**config.mk**
```make
export PLATFORM = ihp-sg13g2
export DESIGN_NAME = serial_adder_ctrl
export DESIGN_NICKNAME = d
export VERILOG_FILES = /design/src/rtl/serial_adder_ctrl.sv
export SDC_FILE = /design/constraint.sdc
export NUM_CORES = 1
export LEC_CHECK = 0
export ABC_CLOCK_PERIOD_IN_PS = 1100
export BUFFER_PORTS_ARGS = -buffer_cell sg13g2_buf_4
export CAP_MARGIN = 20
export CORE_ASPECT_RATIO = 0.8
export CORE_UTILIZATION = 38
export CTS_CLUSTER_SIZE = 4
export DETAILED_ROUTE_END_ITERATION = 12
export PLACE_DENSITY = 0.63
export SYNTH_ARGS = -nofsm -noshare
export SYNTH_HDL_FRONTEND = slang
export SYNTH_HIERARCHICAL = 1
export SYNTH_SLANG_ARGS = --single-unit
```
**constraint.sdc**
```tcl
create_clock -name clk -period 1.1 [get_ports clk]
set_input_delay 0 -clock clk [delete_from_list [all_inputs] [get_ports clk]]
set_output_delay 0 -clock clk [all_outputs]
set_load 0.02 [all_outputs]
```
**src/rtl/serial_adder_ctrl.sv**
```systemverilog
// serial_adder_ctrl: bit-serial WIDTH-bit adder built around a 1-bit full-adder
// cell. Operands are accepted through a start/ready handshake and added LSB
// first, one bit per clock, with a registered carry. The result is committed
// together with a one-cycle done pulse.
// Optional build macro: SERIAL_ADDER_OVF_EN adds ovf_out, the two's-complement
// signed overflow of the committed result.

module serial_adder_fa_cell (
  input  logic a,
  input  logic b,
  input  logic ci,
  output logic sum_c,
  output logic carry_c
);

  // Combinational 1-bit full adder: parity sum and majority carry.
  always_comb begin
    sum_c   = a ^ b ^ ci;
    carry_c = (a & b) | (a & ci) | (b & ci);
  end

endmodule

module serial_adder_ctrl #(
  parameter int unsigned WIDTH = 8
) (
  input  logic             clk,
  input  logic             rst,
  input  logic             start_in,
  input  logic [WIDTH-1:0] a_in,
  input  logic [WIDTH-1:0] b_in,
  input  logic             c_in,
  output logic             ready_out,
  output logic             busy_out,
  output logic             done_out,
  output logic [WIDTH-1:0] sum_out,
  output logic             c_out
`ifdef SERIAL_ADDER_OVF_EN
  ,
  output logic             ovf_out
`endif
);

  localparam int unsigned CNT_W = $clog2(WIDTH + 1);
  localparam logic [CNT_W-1:0] LAST_BIT = CNT_W'(WIDTH - 1);

  typedef enum logic [1:0] {
    IDLE = 2'd0,
    RUN  = 2'd1,
    DONE = 2'd2
  } state_e;

  state_e           state;
  state_e           state_nx;

  logic [WIDTH-1:0] a_sr;
  logic [WIDTH-1:0] a_sr_nx;
  logic [WIDTH-1:0] b_sr;
  logic [WIDTH-1:0] b_sr_nx;
  logic [WIDTH-1:0] s_sr;
  logic [WIDTH-1:0] s_sr_nx;
  logic             carry;
  logic             carry_nx;
  logic [CNT_W-1:0] cnt;
  logic [CNT_W-1:0] cnt_nx;

  logic             ready_nx;
  logic             busy_nx;
  logic             done_nx;
  logic [WIDTH-1:0] sum_nx;
  logic             c_nx;
`ifdef SERIAL_ADDER_OVF_EN
  logic             ovf_nx;
`endif

  logic             fa_s;
  logic             fa_co;
  logic [WIDTH:0]   s_cat;

  serial_adder_fa_cell u_fa (
    .a       (a_sr[0]),
    .b       (b_sr[0]),
    .ci      (carry),
    .sum_c   (fa_s),
    .carry_c (fa_co)
  );

  // New sum bit enters at the MSB; the upper WIDTH bits are the shifted result.
  assign s_cat = {fa_s, s_sr};

  // Next-state, datapath update and registered-output decode.
  always_comb begin
    state_nx = state;
    a_sr_nx  = a_sr;
    b_sr_nx  = b_sr;
    s_sr_nx  = s_sr;
    carry_nx = carry;
    cnt_nx   = cnt;
    sum_nx   = sum_out;
    c_nx     = c_out;
`ifdef SERIAL_ADDER_OVF_EN
    ovf_nx   = ovf_out;
`endif

    case (state)
      IDLE: begin
        if (start_in) begin
          a_sr_nx  = a_in;
          b_sr_nx  = b_in;
          carry_nx = c_in;
          cnt_nx   = '0;
          s_sr_nx  = '0;
          state_nx = RUN;
        end
      end
      RUN: begin
        a_sr_nx  = a_sr >> 1;
        b_sr_nx  = b_sr >> 1;
        s_sr_nx  = s_cat[WIDTH:1];
        carry_nx = fa_co;
        cnt_nx   = cnt + CNT_W'(1);
        if (cnt == LAST_BIT) begin
          sum_nx   = s_cat[WIDTH:1];
          c_nx     = fa_co;
`ifdef SERIAL_ADDER_OVF_EN
          // Carry into the MSB is the carry held during the last bit.
          ovf_nx   = carry ^ fa_co;
`endif
          state_nx = DONE;
        end
      end
      DONE: begin
        state_nx = IDLE;
      end
      default: begin
        state_nx = IDLE;
      end
    endcase

    ready_nx = (state_nx == IDLE);
    busy_nx  = (state_nx == RUN);
    done_nx  = (state_nx == DONE);
  end

  // State, datapath and output registers with synchronous reset.
  always_ff @(posedge clk) begin
    if (rst) begin
      state     <= IDLE;
      a_sr      <= '0;
      b_sr      <= '0;
      s_sr      <= '0;
      carry     <= 1'b0;
      cnt       <= '0;
      ready_out <= 1'b1;
      busy_out  <= 1'b0;
      done_out  <= 1'b0;
      sum_out   <= '0;
      c_out     <= 1'b0;
`ifdef SERIAL_ADDER_OVF_EN
      ovf_out   <= 1'b0;
`endif
    end else begin
      state     <= state_nx;
      a_sr      <= a_sr_nx;
      b_sr      <= b_sr_nx;
      s_sr      <= s_sr_nx;
      carry     <= carry_nx;
      cnt       <= cnt_nx;
      ready_out <= ready_nx;
      busy_out  <= busy_nx;
      done_out  <= done_nx;
      sum_out   <= sum_nx;
      c_out     <= c_nx;
`ifdef SERIAL_ADDER_OVF_EN
      ovf_out   <= ovf_nx;
`endif
    end
  end

endmodule
```
==> results of run 1 <==
-- power breakdown --
part / internal (mW) / switching (mW)
combinational: 0.127 / 0.122
clock: 0.300 / 0.324
sequential: 2.03 / 0.0245
total: 2.46 / 0.471
-- flip-flops by register name, summed over array words and instances (netlist names), 4 cells and up --
register	cells
cnt	4
a_sr	8
b_sr	8
sum_out	8
s_sr	7
-- cell type report --
type / instances / area [µm²]
sequential: 40 / 1960
inverter: 17 / 92.5
tie: 40 / 290
multi-input combinational: 120 / 1140
timing repair buffer: 73 / 933
fill: 474 / 3720
clock buffer: 9 / 131
-- through the flow --
stage	instances	cell area (µm²)
after global routing	299	4540
after detailed placement	272	4110
final	299	4540
after floorplan	231	3610
after global placement	272	4110
after CTS	299	4540
-- worst max-delay path: cells and delay by family (launching register included) --
kind                   cells  cell delay, ns
AOI/OAI and AO/OA          1            0.07
buffers and inverters      1            0.19
DFF                        1            0.22
and+or+nand+nor            3            0.38
-- routing by layer --
| metal | track usage | up-vias |
|---|---|---|
| Metal1 | - | 868 |
| Metal2 | 0.125 | 681 |
| Metal3 | 0.0903 | 10 |
| Metal4 | 0 | 0 |
| Metal5 | 0 | - |
-- cells in the mapped netlist (all sizes together) --
cell type   n  area (µm²)
nand3       1        9.07
mux2        1        18.1
and3        1        12.7
and2        1        9.07
a221oi     15         218
o21ai       3        27.2
nand3b      1        12.7
xnor2       2        29.0
nand2      34         247
nor2       17         123
tiehi       1        7.26
or3         1        12.7
nor2b       1        12.7
a21oi      28         254
nor3        2        25.4
a22oi      10         108
buf        14         129
or2         1        9.07
dfrbpq     40        1960
inv        17        92.5
nand2b      1        9.07
-- final timing paths --
kind	start	to	slack (ns)	cells after the start
setup reg to reg	cnt[0]	sum_out[7]	0.10	5
setup / recovery	cnt[0]	sum_out[7]	0.10	5
hold / removal	start_in	a_sr[7]	0.07	4
hold reg to reg	sum_out[4]	sum_out[4]	0.30	2
-- cell families (layout without fill, tap and decap cells) --
group,after synthesis,in the layout,synth area share
buffers and inverters,31,99,0.0666
AO/OA/AOI/OAI,56,56,0.183
AND/OR/NAND/NOR,61,61,0.145
multiplexers,1,1,0.00546
XOR/XNOR,2,2,0.00873
other,1,40,0.00218
flip-flops,40,40,0.589
-- what timing repair did --
action,4_1_cts,5_1_grt
setup endpoints to repair,0,8
gates resized for setup,0,3
endpoints found under the hold margin,20,0
hold buffers,18,0
==> results, run 1 <==
- The number of cells produced by synthesis is ~190.
- The clock tree skew after final layout is a little over 0.007 ns.
- The tool flagged a number of max-cap violations equal to 0.
- The sum of Metal4 wire segment lengths after detailed routing is ~36 µm.
- Measured along the y axis, the die boundary spans ~120 µm.
- The share of final-layout standard cells stronger than drive strength 1 is 0.157.
- For this block, the routed nets add up to approximately 6 mm of wire.
- The number of tap cells added at floorplan is 0.
- The post-route fraction of the period consumed by the critical path is 0.908.
- The worst hold margin is approximately 0.066 ns.
- The largest net degree at the start of global routing is 9.
- Yosys printed 4 warnings.
- The I/O pin total is 32.
- For the finished layout, the period the worst path requires is 0.999 ns.
- In this run, synthesis produced a sequential element count of 40.
- The post-CTS setup buffer count is 0.
- Derived from the worst setup path, the maximum achievable clock frequency is around 1000 MHz.
- After clock tree synthesis, the clock-pin slew on the worst setup and hold paths is around 0.04 ns.
- Dividing the detail-routed via count by the number of cells gives 5.21.
- The first routing iteration left 46 violations.
- The max-fanout violation count is 0.
- The detailed router placed 1559 vias in this run.
- Traced cell by cell, the critical path runs through nand3_1, nor3_2, buf_1, nand2_1, a21oi_1.
- The post-placement setup slack is roughly 0.067 ns.
- The largest single stage delay on the critical path is roughly 0.22 ns.
- The post-synthesis average cell area is ~17 µm².
- The Metal3 layer wire length in the routed design is about 2.8 mm.
- Leaving out fill and tap cells, the most frequent cells in the layout are 41 x buf_4, 40 x dfrbpq_1, 40 x tiehi.
- The number of sinks driven by the clock tree is 40.
- At the end of the flow, the number of nets in the layout was ~320.
- The netlist uses 24 different library cells.
- The transition time of the tightest slew-check pin is ~0.18 ns.
- The initial standard-cell utilization of the core is 0.402.
- The number of buffers created by CTS is 9.
- The final-report max-slew violation count is 0.
- The maximum count of clock buffers along a single path is 2.
- The detailed router used layers up to and including Metal4.
- The tree is rooted in a buf_4.
- The pre-antenna-repair detailed-routing pass consisted of 4 iterations.
- The share of the Yosys chip area taken by registers is 0.589.
- Of all nets on the critical path, the largest fanout is 8.
- After detailed routing, the wire length on Metal2 is between 3 and 4 mm.
- In the routed design, unresolved DRC markers number 0.
- The floorplan has 21 rows.
- On the critical path, the stage with the largest delay is an instance of dfrbpq_1.
- The repair_antennas step left the layout with diodes totalling 0.
- For this run, the share of the core covered by cells in the final layout is 0.549.
- The type of the setup path with the least slack is reg2reg.
- Routability-driven placement finished with a final weighted congestion of 0.471.
- The number of global-route vias before repair came to between 1500 and 2000.
- In this run the horizontal extent of the chip is about 140 µm.
- Once detailed placement completed, the half-perimeter wirelength came to about 4.4 mm.
- The first global-routing pass estimated 9.70 mm of wire.
- The die covers approximately 0.017 mm².
- Setup violations remaining at the end of the flow were counted as 0.
- The leakage power is 256 nW.
- IR analysis of the VDD net gives a maximum drop of 0.00840 V.
- The type of element capturing the critical path is a flip-flop.
- Summed over all failing endpoints, the final setup total negative slack is 0 ns.
- The total congestion overflow is 0.
- The required time of the critical path is between 1 and 1.5 ns.
- The later pin in the worst-skew pair is clocked with a latency of 0.23 ns.
- The CTS tree is built.
- The power density over cell area is about 640 mW/mm².
- Compared with the post-synthesis result, the final layout area differs by 36.6%.
- STA classifies the critical path startpoint as a flip-flop.
- The final-report hold violation count is 0.
- The least setup slack across all paths after layout is 0.101 ns.
- The final total power is between 2 and 3 mW.
- In this run the standard cell core region covers between 0.008 and 0.009 mm².
- The worst min-delay path category is in2reg.
- The worst slew margin relative to its limit is 0.930.
- The run finished with clean final reports.
- Dividing the detail-routed wire length by the instance count gives just under 20 µm.
- The combined area of all synthesized cells is roughly 0.0033 mm².
- The count of nets left with antenna violations once routing finished came out at 0.
- The number of buffer cells added on primary ports is 31.
- Setup repair after global routing left no endpoint under its margin.
- The library cell used most frequently in the layout, excluding fill and tap cells, is buf_4.
- The total global routing track utilization is 0.0528.
- The initial antenna violation count is 0.
- The count of H-tree levels built during CTS is 3.
- At the worst endpoint, the arrival time is about 1.1 ns.
Power figures use the tool's default switching activity.
==> run 2, diff against run 1 <==
--- a/config.mk
+++ b/config.mk
@@ -12,8 +12,7 @@
 export CORE_UTILIZATION = 38
 export CTS_CLUSTER_SIZE = 4
 export DETAILED_ROUTE_END_ITERATION = 12
-export PLACE_DENSITY = 0.63
+export PLACE_DENSITY = 0.62
 export SYNTH_ARGS = -nofsm -noshare
 export SYNTH_HDL_FRONTEND = slang
-export SYNTH_HIERARCHICAL = 1
 export SYNTH_SLANG_ARGS = --single-unit
==> results, run 2 <==
- The maximum count of clock buffers along a single path is 2 (unchanged).
- The arrival time at the worst endpoint was 1.10 ns (about the same).
- The detail-routed net length per standard cell is 20.0 µm (+2.6%).
- The total negative slack for setup checks was 0 ns (unchanged).
- The count of cell types in the netlist is 25 (+4.2%).
- In this run the clock root is driven by a buf_4.
- The via-per-instance ratio is 5.21 (-0.15%).
- The global-route wire length before repair came to 9.23 mm (-4.8%).
- The share of final-layout standard cells stronger than drive strength 1 is 0.231 (+0.0741).
- The number of sinks driven by the clock tree is 40 (unchanged).
- Summed over all instances, the cell type with the most area after synthesis is dfrbpq_1.
- The count of vias placed by the detailed router is 1463 (-6.2%).
- The number of buffer cells added on primary ports is 31 (unchanged).
- The share of total power in combinational logic came to 0.086 (about the same).
- The CTS tree is built.
- The leakage power is 294 nW (+15%).
- The proportion of power drawn by the clock network is 0.212 (about the same).
- The reported net switching power is 0.466 mW (-1.1%).
- The peak per-stage delay on the critical path is 0.25 ns (+0.03 ns).
- The total internal power was 2.47 mW (+0.51%).
- The final-report hold violation count came to 0 (unchanged).
- The category of cells accounting for the largest share of critical-path delay is simple AND/OR/NAND/NOR gates.
- The post-route fraction of the period consumed by the critical path was 0.899 (-0.00922).
- The kind of start point of the critical path is a flip-flop.
- The post-synthesis sequential area ratio is 0.569 (-0.0199).
- The worst slew margin relative to its limit is 0.921 (-0.00886).
- The power density over cell area is 666 mW/mm² (+3.3%).
- The number of global-route vias before repair was 1527 (-11%).
- The global placement routability congestion was 0.463 (-1.7%).
- The share of the core filled with cells is 0.500 (-0.0499).
- The final HPWL from detailed placement is 4.27 mm (-2.7%).
- The final number of setup-violating endpoints was 0 (unchanged).
- The required time of the critical path is 1.22 ns (+0.03 ns).
- The clock transition at the registers of the reported paths is 0.04 ns (about the same).
- The shortest clock period the worst path allows after layout came to 0.989 ns (-0.0101 ns).
- The critical path is of the reg2reg type.
- The net count reported at finish came to 303 (-5.6%).
- The share of total power consumed by net switching came to 0.159 (-0.00223).
- The count of warnings emitted by yosys came to 1 (-3).
- The post-CTS setup buffer count is 0 (unchanged).
- After synthesis, the cell types taking the most area are dfrbpq_1 57%, nor2_1 9.1%, mux2_2 7.0%.
- The number of antenna cells inserted is 0 (unchanged).
- The I/O pin total is 32 (unchanged).
- The area of the die is 0.0170 mm² (+2.5%).
- The worst setup path is captured at a flip-flop.
- The remaining number of nets flagged by the antenna check after routing is 0 (unchanged).
- The portion of total power attributed to sequential cells was 0.701 (about the same).
- The die width is 141 µm (+1.3%).
- The post-synthesis average cell area came to 17.9 µm² (+3.5%).
- The total congestion overflow came to 0 (unchanged).
- The transition time of the tightest slew-check pin is 0.197 ns (+0.0222 ns).
- The critical path goes through nand2b_2, buf_1, mux2_2, nor2_1, nor3_1.
- The number of iterations in the first detailed-routing pass came to 4 (unchanged).
- The worst min-delay path category is in2reg.
- By count the netlist is led by 43 x nor2_1, 40 x dfrbpq_1, 20 x nand2_1.
- The number of tap cells added at floorplan is 0 (unchanged).
- The run finished with clean final reports.
- The top cell types in the final layout, fill and taps aside, are 43 x nor2_1, 41 x buf_4, 40 x tiehi.
- The flip-flop and latch count after synthesis is 40 (unchanged).
- The sum of buffers and inverters on the critical path is 1 (unchanged).
- The critical-path maximum fanout came to 6 (-2).
- The top cell type's share of synthesized area is 0.569 (-0.0199).
- In the final layout, the registers with the most flip-flops are a_sr x8, b_sr x8, sum_out x8.
- In the synthesized netlist the dominant register cell turns out to be dfrbpq_1.
- The die boundary height is 120 µm (+1.2%).
- The clock tree skew after final layout is 0.00328 ns (-0.00390 ns).
- The number of cells produced by synthesis was 192 (unchanged).
- The count of unresolved DRC violations after routing was 0 (unchanged).
- The slowest stage of the critical path is the dfrbpq_1 cell.
- Setup repair after global routing left no endpoint under its margin.
- The max-fanout violation count is 0 (unchanged).
- The worst hold margin was 0.0133 ns (-0.0527 ns).
- The count of H-tree levels built during CTS was 3 (unchanged).
- The largest net degree at the start of global routing is 9 (unchanged).
- Relative to the synthesized area, the layout overhead comes to 28.0%.
- The initial standard-cell utilization of the core was 0.390 (-0.0121).
- The initial antenna violation count came to 0 (unchanged).
- The total global routing track utilization is 0.0497 (-0.00307).
- The peak clock frequency supported by timing was 1010 MHz (+1.0%).
- The final-report max-slew violation count is 0 (unchanged).
- The total wire length after detailed routing is 5.62 mm (-3.5%).
- The number of violations reported at the end of detailed-routing iteration 0 is 39 (-15%).
- Yosys instantiated no cell more often than nor2_1.
- The peak ir drop on the vdd network was 0.00676 V (-20%).
- The number of buffers created by CTS is 9 (unchanged).
- The total of max-cap violations is 0 (unchanged).
- The most common library cell in the layout ignoring fill and taps is nor2_1.
- The number of rows created at floorplan is 22 (+4.8%).
- The floorplan core area is 0.00882 mm² (+6.7%).
- The clock latency on the worst-skew pair was 0.23 ns (about the same).
- The combined area of all synthesized cells was 0.00344 mm² (+3.5%).
[run 2: area by class of cell]
class                      instances  area [µm²]
fill                             540        4410
sequential                        40        1960
multi-input combinational        134        1300
timing repair buffer              53         697
tie                               40         290
clock buffer                       9         131
inverter                           5        27.2
[run 2: stage by stage]
stage               std cells  power [mW]  area (µm²)  worst slack (ns)
floorplan                 231        2.25        3720             0.109
global placement          268        2.32        4210             0.114
detailed placement        268        2.33        4210            0.0886
CTS                       280        2.95        4390            0.0867
global route              281        3.05        4410            0.0104
finish                    281        2.94        4410             0.111
[run 2: cell families (layout without fill, tap and decap cells)]
kind of cell,after synthesis,count (layout),synth area share
AOI/OAI and AO/OA,31,31,0.0900
and+or+nand+nor,88,88,0.206
buffers and inverters,17,67,0.0506
other,1,40,0.00211
xor gates and xnor gates,3,3,0.0127
muxes,12,12,0.0696
DFF,40,40,0.569
[run 2: per-layer routing]
| metal | vias to the layer above | global-route usage | wire length (µm) |
|---|---|---|---|
| Metal5 | - | 0 | 0 |
| Metal4 | 0 | 0 | 36 |
| Metal3 | 8 | 0.0761 | 2370 |
| Metal2 | 636 | 0.129 | 3220 |
| Metal1 | 819 | - | - |
[run 2: final timing paths]
kind | startpoint | to | slack (ns) | cells past startpoint
max | done_out | b_sr[0] | 0.11 | 5
min | a_in[5] | a_sr[5] | 0.01 | 3
max reg2reg | done_out | b_sr[0] | 0.11 | 5
min reg2reg | c_out | c_out | 0.30 | 2
[run 2: repair_timing]
item	CTS	global route
endpoints found under the hold margin	7	1
hold buffers	3	1
setup endpoints to repair	0	6
resized for setup	0	2
[run 2: power by group through the flow]
stage                     Clock [mW]  Sequential, mW  Combinational, mW
after CTS                      0.642            2.06              0.253
after detailed placement           0            2.08              0.245
after global placement             0            2.08              0.243
after global routing           0.705            2.06              0.285
after floorplan                    0            2.08              0.168
final                          0.623            2.06              0.254
[run 2: worst register-to-register path: cells and delay by family (launching register included)]
| kind | cells | stage delay (ns) |
|---|---|---|
| DFF | 1 | 0.25 |
| muxes | 1 | 0.21 |
| and+or+nand+nor | 3 | 0.26 |
| buffers and inverters | 1 | 0.16 |
